### config.mk
export PLATFORM = asap7
export DESIGN_NAME = marquee_input
export DESIGN_NICKNAME = d
export VERILOG_FILES = /design/src/rtl/marquee_pkg.sv /design/src/rtl/btn_debounce.sv /design/src/rtl/marquee_input.sv
export SDC_FILE = /design/constraint.sdc
export NUM_CORES = 1
export LEC_CHECK = 0
export BUFFER_PORTS_ARGS = -buffer_cell BUFx2_ASAP7_75t_R
export CAP_MARGIN = 20
export CORE_ASPECT_RATIO = 1.2
export CORE_MARGIN = 2
export CORE_UTILIZATION = 40
export CORNER = TC
export CTS_CLUSTER_DIAMETER = 15
export CTS_CLUSTER_SIZE = 20
export DETAILED_ROUTE_END_ITERATION = 7
export PLACE_DENSITY = 0.58
export SKIP_CTS_REPAIR_TIMING = 1
export SLEW_MARGIN = 20
export SYNTH_ARGS = -nofsm -noshare
export SYNTH_HDL_FRONTEND = slang
export SYNTH_SLANG_ARGS = --single-unit
### constraint.sdc
# times in ps, capacitances in fF
create_clock -name sys_clk -period 425 [get_ports sys_clk]
set_input_delay 42.5 -clock sys_clk [delete_from_list [all_inputs] [get_ports sys_clk]]
set_output_delay 42.5 -clock sys_clk [all_outputs]
set_load 1 [all_outputs]
### src/rtl/marquee_pkg.sv
// marquee_pkg: shared types and defaults for the marquee operator front-end.
//   state_e       - operator mode (ST_EDIT / ST_RUN)
//   DIGIT_W_DEF   - default bits per displayed digit
//   INIT_SEQ_DEF  - default sequence loaded at reset
//   digits()      - number of digits in an n-bit sequence
package marquee_pkg;

   typedef enum logic {ST_EDIT, ST_RUN} state_e;

   localparam int unsigned DIGIT_W_DEF  = 4;
   localparam logic [31:0] INIT_SEQ_DEF = 32'h0123_4567;

   function automatic int unsigned digits(input int unsigned n, input int unsigned w);
      return n / w;
   endfunction

endpackage

### src/rtl/btn_debounce.sv
// btn_debounce: 2-flop synchronizer, debounce counter and press pulse for one raw button.
//   clk    - clock
//   rst_n  - asynchronous active-low reset
//   btn    - raw, asynchronous button level
//   press  - registered one-cycle pulse on each accepted 0->1 transition
module btn_debounce #(
   parameter int unsigned DB_CYCLES = 1_000_000
) (
   input  logic clk,
   input  logic rst_n,
   input  logic btn,
   output logic press
);

   // Counter only needs to reach DB_CYCLES-1; the flip happens on the next differing cycle.
   localparam int unsigned CNT_W = (DB_CYCLES > 1) ? $clog2(DB_CYCLES) : 1;

   logic [1:0]       sync_q;
   logic             stable_q, stable_d;
   logic             stable_prev_q;
   logic [CNT_W-1:0] cnt_q, cnt_d;
   logic             press_q;

   always_comb begin
      stable_d = stable_q;
      cnt_d    = '0;
      if (sync_q[1] != stable_q) begin
         if (cnt_q == CNT_W'(DB_CYCLES - 1)) begin
            stable_d = ~stable_q;
         end else begin
            cnt_d = cnt_q + 1'b1;
         end
      end
   end

   always_ff @(posedge clk or negedge rst_n) begin
      if (!rst_n) begin
         sync_q        <= '0;
         stable_q      <= 1'b0;
         stable_prev_q <= 1'b0;
         cnt_q         <= '0;
         press_q       <= 1'b0;
      end else begin
         sync_q        <= {sync_q[0], btn};
         stable_q      <= stable_d;
         cnt_q         <= cnt_d;
         stable_prev_q <= stable_q;
         press_q       <= stable_q & ~stable_prev_q;
      end
   end

   assign press = press_q;

endmodule

### src/rtl/marquee_input.sv
// marquee_input: operator front-end producing registered seq/enable/dir for the marquee display.
//   sys_clk    - clock
//   sys_rst_n  - asynchronous active-low reset
//   sw         - digit value to write (quasi-static)
//   btn_load   - raw button: write sw at cursor (EDIT only)
//   btn_run    - raw button: toggle EDIT/RUN
//   btn_dir    - raw button: toggle scroll direction
//   seq        - displayed sequence
//   enable     - scroll enable (RUN)
//   dir        - scroll direction, 1 = right
//   cursor     - digit index being edited
//   editing    - high in EDIT
// Build option: MARQUEE_INPUT_SHIFT_ENTRY_EN makes a load shift seq left one digit and insert sw
// at digit 0 instead of writing at the cursor.
module marquee_input
   import marquee_pkg::*;
#(
   parameter int unsigned N         = 32,
   parameter int unsigned DIGIT_W   = DIGIT_W_DEF,
   parameter int unsigned DB_CYCLES = 1_000_000,
   parameter logic [N-1:0] INIT_SEQ = INIT_SEQ_DEF
) (
   input  logic                          sys_clk,
   input  logic                          sys_rst_n,
   input  logic [DIGIT_W-1:0]            sw,
   input  logic                          btn_load,
   input  logic                          btn_run,
   input  logic                          btn_dir,
   output logic [N-1:0]                  seq,
   output logic                          enable,
   output logic                          dir,
   output logic [$clog2(N/DIGIT_W)-1:0]  cursor,
   output logic                          editing
);

   localparam int unsigned DIGITS = digits(N, DIGIT_W);
   localparam int unsigned CUR_W  = $clog2(DIGITS);

   logic load_p, run_p, dir_p;

   state_e           state_q, state_d;
   logic [N-1:0]     seq_q, seq_d;
   logic [CUR_W-1:0] cursor_q, cursor_d;
   logic             dir_q, dir_d;
   logic             enable_q, editing_q;

   btn_debounce #(.DB_CYCLES(DB_CYCLES)) u_db_load (
      .clk   (sys_clk),
      .rst_n (sys_rst_n),
      .btn   (btn_load),
      .press (load_p)
   );

   btn_debounce #(.DB_CYCLES(DB_CYCLES)) u_db_run (
      .clk   (sys_clk),
      .rst_n (sys_rst_n),
      .btn   (btn_run),
      .press (run_p)
   );

   btn_debounce #(.DB_CYCLES(DB_CYCLES)) u_db_dir (
      .clk   (sys_clk),
      .rst_n (sys_rst_n),
      .btn   (btn_dir),
      .press (dir_p)
   );

   always_comb begin
      state_d  = state_q;
      seq_d    = seq_q;
      cursor_d = cursor_q;
      dir_d    = dir_q ^ dir_p;
      unique case (state_q)
         ST_EDIT: begin
            if (load_p) begin
`ifdef MARQUEE_INPUT_SHIFT_ENTRY_EN
               seq_d = {seq_q[N-DIGIT_W-1:0], sw};
`else
               seq_d[int'(cursor_q) * DIGIT_W +: DIGIT_W] = sw;
               if (cursor_q == CUR_W'(DIGITS - 1)) begin
                  cursor_d = '0;
               end else begin
                  cursor_d = cursor_q + 1'b1;
               end
`endif
            end
            if (run_p) begin
               state_d = ST_RUN;
            end
         end
         ST_RUN: begin
            if (run_p) begin
               state_d = ST_EDIT;
            end
         end
         default: state_d = ST_EDIT;
      endcase
   end

   always_ff @(posedge sys_clk or negedge sys_rst_n) begin
      if (!sys_rst_n) begin
         state_q   <= ST_EDIT;
         seq_q     <= INIT_SEQ;
         cursor_q  <= '0;
         dir_q     <= 1'b0;
         enable_q  <= 1'b0;
         editing_q <= 1'b1;
      end else begin
         state_q   <= state_d;
         seq_q     <= seq_d;
         cursor_q  <= cursor_d;
         dir_q     <= dir_d;
         // Mode flags registered from next state so they track state_q exactly.
         enable_q  <= (state_d == ST_RUN);
         editing_q <= (state_d == ST_EDIT);
      end
   end

   assign seq     = seq_q;
   assign enable  = enable_q;
   assign dir     = dir_q;
   assign cursor  = cursor_q;
   assign editing = editing_q;

endmodule

==> results of run 1 <==
synthesized netlist by cell type:
| cell | n |
|---|---|
| AO31x2 | 4 |
| OR3x1 | 30 |
| BUFx2 | 20 |
| OA21x2 | 36 |
| INVx1 | 67 |
| XNOR2x2 | 5 |
| AND3x1 | 35 |
| NOR3x1 | 6 |
| AO21x1 | 4 |
| TIEHIx1 | 1 |
| BUFx3 | 3 |
| AND2x2 | 12 |
| AND5x1 | 2 |
| NAND3x1 | 1 |
| OA31x2 | 4 |
| DFFASRHQNx1 | 113 |
| OR2x2 | 12 |
| OR5x1 | 14 |
| XOR2x2 | 9 |
| OR4x1 | 18 |
| AOI211x1 | 3 |
| AND4x1 | 5 |
| OAI21x1 | 16 |
| AOI21x1 | 4 |
| OA211x2 | 6 |
| NAND2x1 | 62 |
| NOR2x1 | 12 |
where the power goes:
part | internal (uW) | total (uW) | leakage (uW) | switching, uW
logic | 8.53 | 28.9 | 0.0419 | 20.4
clock network | 255 | 380 | 0.00793 | 125
registers | 181 | 185 | 0.0163 | 3.22
total | 445 | 594 | 0.0661 | 148
layer usage:
| metal | GRT usage (%) | share of wire (%) |
|---|---|---|
| M4 | 1.464 | 5.3 |
| M5 | 1.782 | 2.8 |
| M3 | 10.62 | 52 |
| M7 | 0 | 0 |
| M6 | 0 | 0 |
| M2 | 11.82 | 40 |
through the flow:
stage                     power [uW]  instance area [sq um]
after global routing           612.4                  95.51
after global placement         214.2                  88.81
after floorplan                203.9                  83.66
after CTS                      595.9                  94.27
after detailed placement       214.7                  88.81
final                          593.6                  95.51
area by class of cell:
type / count / area [sq um]
Fill cell: 967 / 97.18
Timing Repair Buffer: 65 / 4.841
Sequential cell: 113 / 42.84
Tie cell: 113 / 4.943
Clock buffer: 29 / 5.380
Clock inverter: 1 / 0.08748
Tap cell: 112 / 3.266
Inverter: 67 / 2.931
Multi-Input combinational cell: 300 / 31.23
worst reg2reg max path, stage by stage (launching register included):
cell	delay, ps
DFFASRHQNx1	75
OR5x1	93
OR4x1	91
XNOR2x2	44
AND2x2	20
path summary, 6_finish.rpt:
kind / endpoint / slack [ps]
min in group asynchronous: seq[14] / 13
max reg2reg: u_db_load.cnt_q[13] / 84
min: u_db_run.sync_q[0] / 12
max in group asynchronous: seq[6] / 309
min reg2reg: u_db_load.sync_q[1] / 47
max: u_db_load.cnt_q[13] / 84
state kept, by name, indices dropped and copies added, names as in the netlist, 2 cells and up:
signal	flops
cursor	3
u_db_run.cnt_q	20
u_db_dir.sync_q	2
u_db_load.cnt_q	20
seq	32
u_db_load.sync_q	2
u_db_dir.cnt_q	20
u_db_run.sync_q	2
cells by family (layout without fill, tap and decap cells):
| logic type | Yosys count | in the layout | synth area share (%) |
|---|---|---|---|
| AO/OA/AOI/OAI | 77 | 77 | 11.92 |
| XOR/XNOR | 14 | 14 | 2.851 |
| buffers and inverters | 90 | 162 | 5.905 |
| other | 1 | 113 | 0.05553 |
| flip-flops | 113 | 113 | 54.39 |
| AND/OR/NAND/NOR | 209 | 209 | 24.88 |
==> impl_metrics.tcl, run 1 <==
set metrics [dict create \
    whs_ps 11.57 \
    wirelength_um 1387 \
    worst-path-buf-inv 0 \
    cts_made_buffers 17 \
    drv_cap 0 \
    yosys.area.top_type "DFFASRHQNx1" \
    cp_max_fo 13 \
    tns_ps 0 \
    dr_wl_m4_um 73 \
    cp_top_family "simple AND/OR/NAND/NOR gates" \
    drv_slew 0 \
    ys_types 27 \
    irDropWorstVdd_mv 2.216 \
    port_buffers 46 \
    yosys.area.top_type_share_pct 54.39 \
    synth-seq-area-share_pct 54.39 \
    htree_levels 4 \
    syn-cell-area_sq_um 78.76 \
    critPathRequiredTime_ps 487 \
    worst_pin_slew_ps 123.3 \
    die_x_um 16.81 \
    r2r_start "u_db_load.cnt_q[0]" \
    finalCritPeriodShare_pct 80.33 \
    wl_per_cell_um 1.734 \
    slowest_stage "OR5x1" \
    cts.clk_slew.worst_paths_ps 14 \
    reg2regPathDepth 4 \
    final_cell_mix "DFFASRHQNx1, TIEHIx1, INVx1" \
    outcome "complete, no violations" \
    nNetsFinal 686 \
    fmax_ghz 2.929 \
    cts_tree "done" \
    hp-start "btn_run" \
    insertion_delay_ps 83 \
    fp.dieArea_sq_um 325.6 \
    arrival_ps 404 \
    wl_m2_um 551 \
    p_leak_uw 0.06609 \
    core-area_sq_um 192.7 \
    hold_depth 4 \
    ant_nets 0 \
    power_density_nw_per_um2 6215 \
    n_antenna_cell 0 \
    clock_path_buffers 2 \
    io-pin-count 47 \
    drtPass1Iterations 3 \
    cp-startpoint "u_db_load.cnt_q[0]" \
    timing.final.ws_setup_ps 83.62 \
    clock-skew-final_ps 5.335 \
    hold_viol 0 \
    drc 0 \
    grt_max_degree 55 \
    synthTopCellsByArea "DFFASRHQNx1, NAND2x1, OA21x2" \
    min_path_type "input pin to flip-flop" \
    rows 56 \
    first_iter_violations 68 \
    dr_wl_m3_um 722 \
    setup-violations-final 0 \
    pre_cts_slack_ps 85.82 \
    yosys_warnings 1 \
    placed_cells 753 \
    crit_path_start_kind "flip-flop" \
    ys_ff_latch 113 \
    final_util_pct 49.57 \
    gp_congestion 0.5181 \
    cts_root_buf "BUFx4" \
    slew_headroom_pct 61.48 \
    rsz0062_at_grt "no" \
    fin_crit_ps 341.4 \
    drive_above_1_share_pct 26.60 \
    cts_sinks 113 \
    grt_pass1_vias 4543 \
    grt_pass1_wl_um 2253 \
    cp.depth 4 \
    cp_cell_sequence "OR5x1 > OR4x1 > XNOR2x2 > AND2x2" \
    dp_hpwl_um 969.7 \
    initial_core_util_pct 40.87 \
    vias 5022 \
    synthCells 504 \
    slowest_delay_ps 92 \
    grt_use_total_pct 5.257 \
    cp-end-kind "flip-flop" \
    crit_type "flip-flop to flip-flop" \
    syn_area_per_cell_sq_um 0.1563 \
    vias_per_cell 6.278 \
    grt_overflow 0 \
    area.growth.synth_to_final_pct 21.27 \
    final_cells 800 \
    dieHeight_um 19.37 \
]
Power figures use the tool's default switching activity.
==> run 2: changes to the inputs <==
Settings changed: ABC_AREA set to 1.
Clock period 425 ps to 350 ps, I/O delays scaled along.
==> run 2 against run 1 <==
Compared with the run above: the run now ends with hold timing unresolved; sequential power rose by 21%; critical path depth grew 3; first-iteration DRC count rose by 43%; global-route usage decreased by 0.15 points; core utilization increased by 0.10 points; critical endpoint is now u_db_dir.cnt_q[13].
==> impl_metrics.tcl, run 2 <==
set metrics [dict create \
    ys_async_sr_fraction_pct 100.0 \
    ys_types 30 \
    cp_top_family "simple AND/OR/NAND/NOR gates" \
    drc 0 \
    crit_path_start_kind "flip-flop" \
    totalPowerFinal_uw 720.7 \
    p_clk_share_pct 64.1 \
    first_iter_violations 97 \
    yosys.area.top_type_share_pct 50.01 \
    slowest_stage "DFFASRHQNx1" \
    reg2regPathDepth 7 \
    seq_power_share_pct 31.0 \
    swShare_pct 25.01 \
    dp_hpwl_um 1044 \
    p_comb_share_pct 5.0 \
    wl_per_cell_um 1.555 \
    grt_overflow 0 \
    synthTopCellsByArea "DFFASRHQNx1, NOR2x1, NAND2x1" \
    die_x_um 17.36 \
    initial_core_util_pct 41.18 \
    nNetsFinal 787 \
    fp.dieArea_sq_um 347.7 \
    wirelength_um 1406 \
    final_cell_mix "DFFASRHQNx1, TIEHIx1, INVx1" \
    vias_per_cell 5.783 \
    syn_area_per_cell_sq_um 0.1444 \
    ant_nets 0 \
    largest_register_ffs 32 \
    slew_headroom_pct 29.90 \
    yosys.area.top_type "DFFASRHQNx1" \
    cts_root_buf "BUFx4" \
    grt_max_degree 65 \
    reg2reg_slack_ps 88 \
    htree_levels 4 \
    p_int_uw 540.4 \
    cts_tree "done" \
    clock_path_buffers 2 \
    r2r_end "u_db_dir.cnt_q[13]" \
    core-area_sq_um 208.0 \
    power_density_nw_per_um2 6975 \
    hold_viol 2 \
    n_antenna_cell 0 \
    dieHeight_um 20.03 \
    rows 58 \
    tns_ps 0 \
    p_leak_uw 0.07146 \
    cts_made_buffers 17 \
    vias 5228 \
    grt_pass1_vias 4925 \
    yosys_warnings 1 \
    critPathRequiredTime_ps 411 \
    cp_max_fo 5 \
    whs_ps -0.9236 \
    rsz0062_at_grt "no" \
    synth-seq-area-share_pct 50.01 \
    r2r_start "u_db_dir.cnt_q[6]" \
    cts_sinks 113 \
    grt_pass1_wl_um 2370 \
    synth_flop_cell "DFFASRHQNx1" \
    crit_type "flip-flop to flip-flop" \
    yosysMostFrequentCell "DFFASRHQNx1" \
    ys_ff_latch 113 \
    slowest_delay_ps 75 \
    fmax_ghz 3.813 \
    synth_common_cells "DFFASRHQNx1, INVx1, NOR2x1" \
    insertion_delay_ps 82 \
    worst_pin_slew_ps 224.3 \
    finalCritPeriodShare_pct 74.93 \
    violations "hold timing" \
    drtPass1Iterations 3 \
    irDropWorstVdd_mv 2.740 \
    fin_crit_ps 262.2 \
    drv_slew 0 \
    p_sw_uw 180.2 \
    arrival_ps 323 \
    outcome "finished with violations" \
    gp_congestion 0.5468 \
    area.growth.synth_to_final_pct 20.63 \
    cp-end-kind "flip-flop" \
    synthCells 593 \
    syn-cell-area_sq_um 85.66 \
    cts.clk_slew.worst_paths_ps 14 \
    clock-skew-final_ps 4.772 \
    port_buffers 46 \
    drv_cap 0 \
    io-pin-count 47 \
    drive_above_1_share_pct 20.69 \
    grt_use_total_pct 5.105 \
    min_path_type "input pin to async pin" \
    cp_cell_sequence "NOR2x1 > NAND2x1 > NOR2x2 > NAND2x2 > NOR2x2 > NAND2x1 > AND3x2" \
    worst-path-buf-inv 0 \
    setup-violations-final 0 \
]
==> run 2: cells by family after synthesis <==
logic type / count (synthesis) / share of synthesized area (%)
XOR/XNOR: 11 / 2.060
AND/OR/NAND/NOR: 263 / 30.89
other: 1 / 0.05106
flip-flops: 113 / 50.01
buffers and inverters: 116 / 6.485
AO/OA/AOI/OAI: 89 / 10.50
==> run 2: power groups by stage <==
| stage | registers (uW) | logic [uW] | clock network (uW) |
|---|---|---|---|
| global placement | 228 | 32.5 | 0 |
| floorplan | 228 | 20.0 | 0 |
| finish | 223 | 35.8 | 462 |
| global route | 223 | 38.8 | 483 |
| detailed placement | 228 | 32.6 | 0 |
| CTS | 223 | 32.7 | 469 |
==> run 2: per-layer routing <==
| metal | vias up | GRT usage [%] | wire (um) |
|---|---|---|---|
| M7 | - | 0 | 0 |
| M4 | 40 | 1.552 | 79 |
| M3 | 162 | 10.31 | 723 |
| M6 | 0 | 0 | 0 |
| M2 | 2930 | 11.61 | 575 |
| M5 | 0 | 1.423 | 27 |
| M1 | 2096 | - | - |
==> run 2: through the flow <==
step	instance area, sq um	util (%)	worst slack [ps]	std cells	hold slack (ps)
2_1_floorplan	90.56	-	103.2	705	8.332
3_3_place_gp	96.65	46.46	92.31	858	40.44
3_5_place_dp	96.65	46.46	89.01	858	40.53
4_1_cts	102.1	49.07	87.51	887	-49.33
5_1_grt	103.3	49.67	76.83	904	2.132
6_report	103.3	49.67	87.76	904	-0.9236
==> run 2: cell type report <==
type,instances,area [sq um]
clock inverters,1,0.07290
well taps,116,3.383
inverters,105,4.666
clock buffers,28,5.365
flip-flops and latches,113,42.84
fillers,1094,104.7
repair buffers,65,4.841
tie cells,113,4.943
multi-input cells,363,37.22
==> run 2: how the worst max path moves through the flow <==
stage | from | end | slack, ps | cells after the start
after floorplan | u_db_dir.cnt_q[6] | u_db_dir.cnt_q[13] | 103 | 7
after detailed placement | u_db_run.cnt_q[0] | u_db_run.cnt_q[18] | 89 | 6
after CTS | u_db_dir.cnt_q[0] | u_db_dir.cnt_q[13] | 88 | 7
after global placement | u_db_dir.cnt_q[0] | u_db_dir.cnt_q[14] | 92 | 6
after global routing | u_db_dir.cnt_q[0] | u_db_dir.cnt_q[14] | 77 | 6
final | u_db_dir.cnt_q[6] | u_db_dir.cnt_q[13] | 88 | 7
==> run 2: worst register-to-register path, stage delays in order (launching register included) <==
cell and delay (ps):
DFFASRHQNx1 75, NOR2x1 28, NAND2x1 25, NOR2x2 24, NAND2x2 23, NOR2x2 22, NAND2x1 17, AND3x2 28
==> run 3: changes to the inputs <==
Settings changed: ABC_AREA 1 to 0, PLACE_DENSITY 0.58 to 0.6.
Clock period 350 ps to 210 ps, I/O delays scaled along.
==> run 3 against run 2 <==
Compared with the run above: the flow finishes with violations (setup timing); non-clock buffer count grew 163; global-route usage grew 0.68 points; clock-buffer cell count grew 3.
==> impl_metrics.tcl, run 3 (same netlist as run 1, synthesis figures left out) <==
set metrics [dict create \
    outcome "finished with violations" \
    violations "setup timing" \
    place_area_sq_um 100.1 \
    dr_wl_m4_um 86 \
    rsz0062_at_grt "yes" \
    largest_register_ffs 32 \
    cts.clk_slew.worst_paths_ps 13 \
    crit_type "flip-flop to flip-flop" \
    nNetsFinal 849 \
    vias_per_cell 5.899 \
    ant_nets 0 \
    regArea_sq_um 42.84 \
    cts_sinks 113 \
    final_area_sq_um 113.0 \
    n_fill_cell 991 \
    die_x_um 16.81 \
    setup-violations-final 85 \
    fin_crit_ps 263.7 \
    wirelength_um 1560 \
    dr_wl_m3_um 859 \
    fp.dieArea_sq_um 325.6 \
    insertion_delay_ps 83 \
    fmax_ghz 3.792 \
    grt_pass1_wl_um 2484 \
    clock_path_buffers 2 \
    min_path_type "input pin to flip-flop" \
    arrival_ps 327 \
    area.growth.synth_to_final_pct 43.50 \
    clock-skew-final_ps 5.958 \
    slew_headroom_pct 63.02 \
    hold_viol 0 \
    grt_use_total_pct 5.788 \
    drv_cap 0 \
    rows 56 \
    first_iter_violations 159 \
    critPathRequiredTime_ps 273 \
    io-pin-count 47 \
    crit_path_start_kind "flip-flop" \
    dp_hpwl_um 1137 \
    cp-end-kind "flip-flop" \
    htree_levels 4 \
    grt_pass1_vias 5231 \
    drive_above_1_share_pct 43.66 \
    cp_max_fo 4 \
    totalPowerFinal_uw 1239 \
    gp_congestion 0.5526 \
    drv_slew 0 \
    irDropWorstVdd_mv 4.014 \
    hold_depth 5 \
    drc 0 \
    power_density_nw_per_um2 10960 \
    vias 5687 \
    finalCritPeriodShare_pct 125.6 \
    core-area_sq_um 192.7 \
    cts_made_buffers 17 \
    initial_core_util_pct 40.87 \
    n_antenna_cell 0 \
    drtPass1Iterations 4 \
    cts_tree "done" \
    reg2regPathDepth 5 \
    grt_max_degree 39 \
    cts_root_buf "BUFx4" \
    multi_input_area_sq_um 32.50 \
    final_common_cell "BUFx3" \
    dieHeight_um 19.37 \
    grt_overflow 0 \
    wl_m2_um 581 \
    wl_per_cell_um 1.618 \
    final_cell_mix "BUFx3, DFFASRHQNx1, TIEHIx1" \
    port_buffers 46 \
    worst_pin_slew_ps 118.3 \
    timing.final.ws_setup_ps -53.69 \
    cp_cell_sequence "OR5x1 > BUFx6f > OR4x1 > NAND2x1 > OA211x2" \
    p_leak_uw 0.1057 \
    slowest_stage "OR5x1" \
    slowest_delay_ps 64 \
]
[run 3: per-stage QoR]
step                hold slack, ps  utilization (%)  instances  setup slack, ps  setup TNS, ps
floorplan                   -5.668                -        616           -58.05          -1918
global placement             26.50            51.94        870           -52.16          -1971
detailed placement           26.58            51.94        870           -55.57          -2163
CTS                         -62.69            54.89        901           -59.90          -2617
global route                 2.543            58.66        964           -59.30          -3145
finish                       7.473            58.66        964           -53.69          -2586
[run 3: power by group]
| group | switching (uW) | internal [uW] | total [uW] |
|---|---|---|---|
| Clock | 248 | 543 | 791 |
| Sequential | 3.16 | 367 | 370 |
| Combinational | 48.2 | 29.8 | 78.1 |
| Total | 299 | 940 | 1240 |
[run 3: metal layers]
layer | part of all wire (%) | up-vias | track usage, %
M3 | 55 | 189 | 12.55
M7 | 0 | - | 0
M6 | 0 | 0 | 0
M2 | 37 | 3210 | 12.06
M5 | 2.1 | 0 | 1.644
M4 | 5.5 | 41 | 1.836
M1 | - | 2247 | -
[run 3: worst paths after layout]
kind / start / endpoint / slack [ps]
max: u_db_dir.cnt_q[4] / u_db_dir.cnt_q[12] / -54
min: btn_load / u_db_load.sync_q[0] / 7
max reg2reg: u_db_dir.cnt_q[4] / u_db_dir.cnt_q[12] / -54
min reg2reg: u_db_load.sync_q[0] / u_db_load.sync_q[1] / 43
max in group asynchronous: sys_rst_n / u_db_load.sync_q[0] / 91
min in group asynchronous: sys_rst_n / u_db_load.cnt_q[12] / 16
[run 3: final cells by class]
class / count / area share (%)
clock buffer: 31 / 5.031
inverter: 67 / 2.657
timing repair buffer: 228 / 18.40
tie: 113 / 4.373
sequential: 113 / 37.90
tap: 112 / 2.890
multi-input combinational: 300 / 28.75
[run 3: critical path: cells and delay by family (launching register included)]
kind	cells	cell delay, ps
AOI/OAI and AO/OA	1	27
and+or+nand+nor	3	129
buffers and inverters	1	27
DFF	1	61
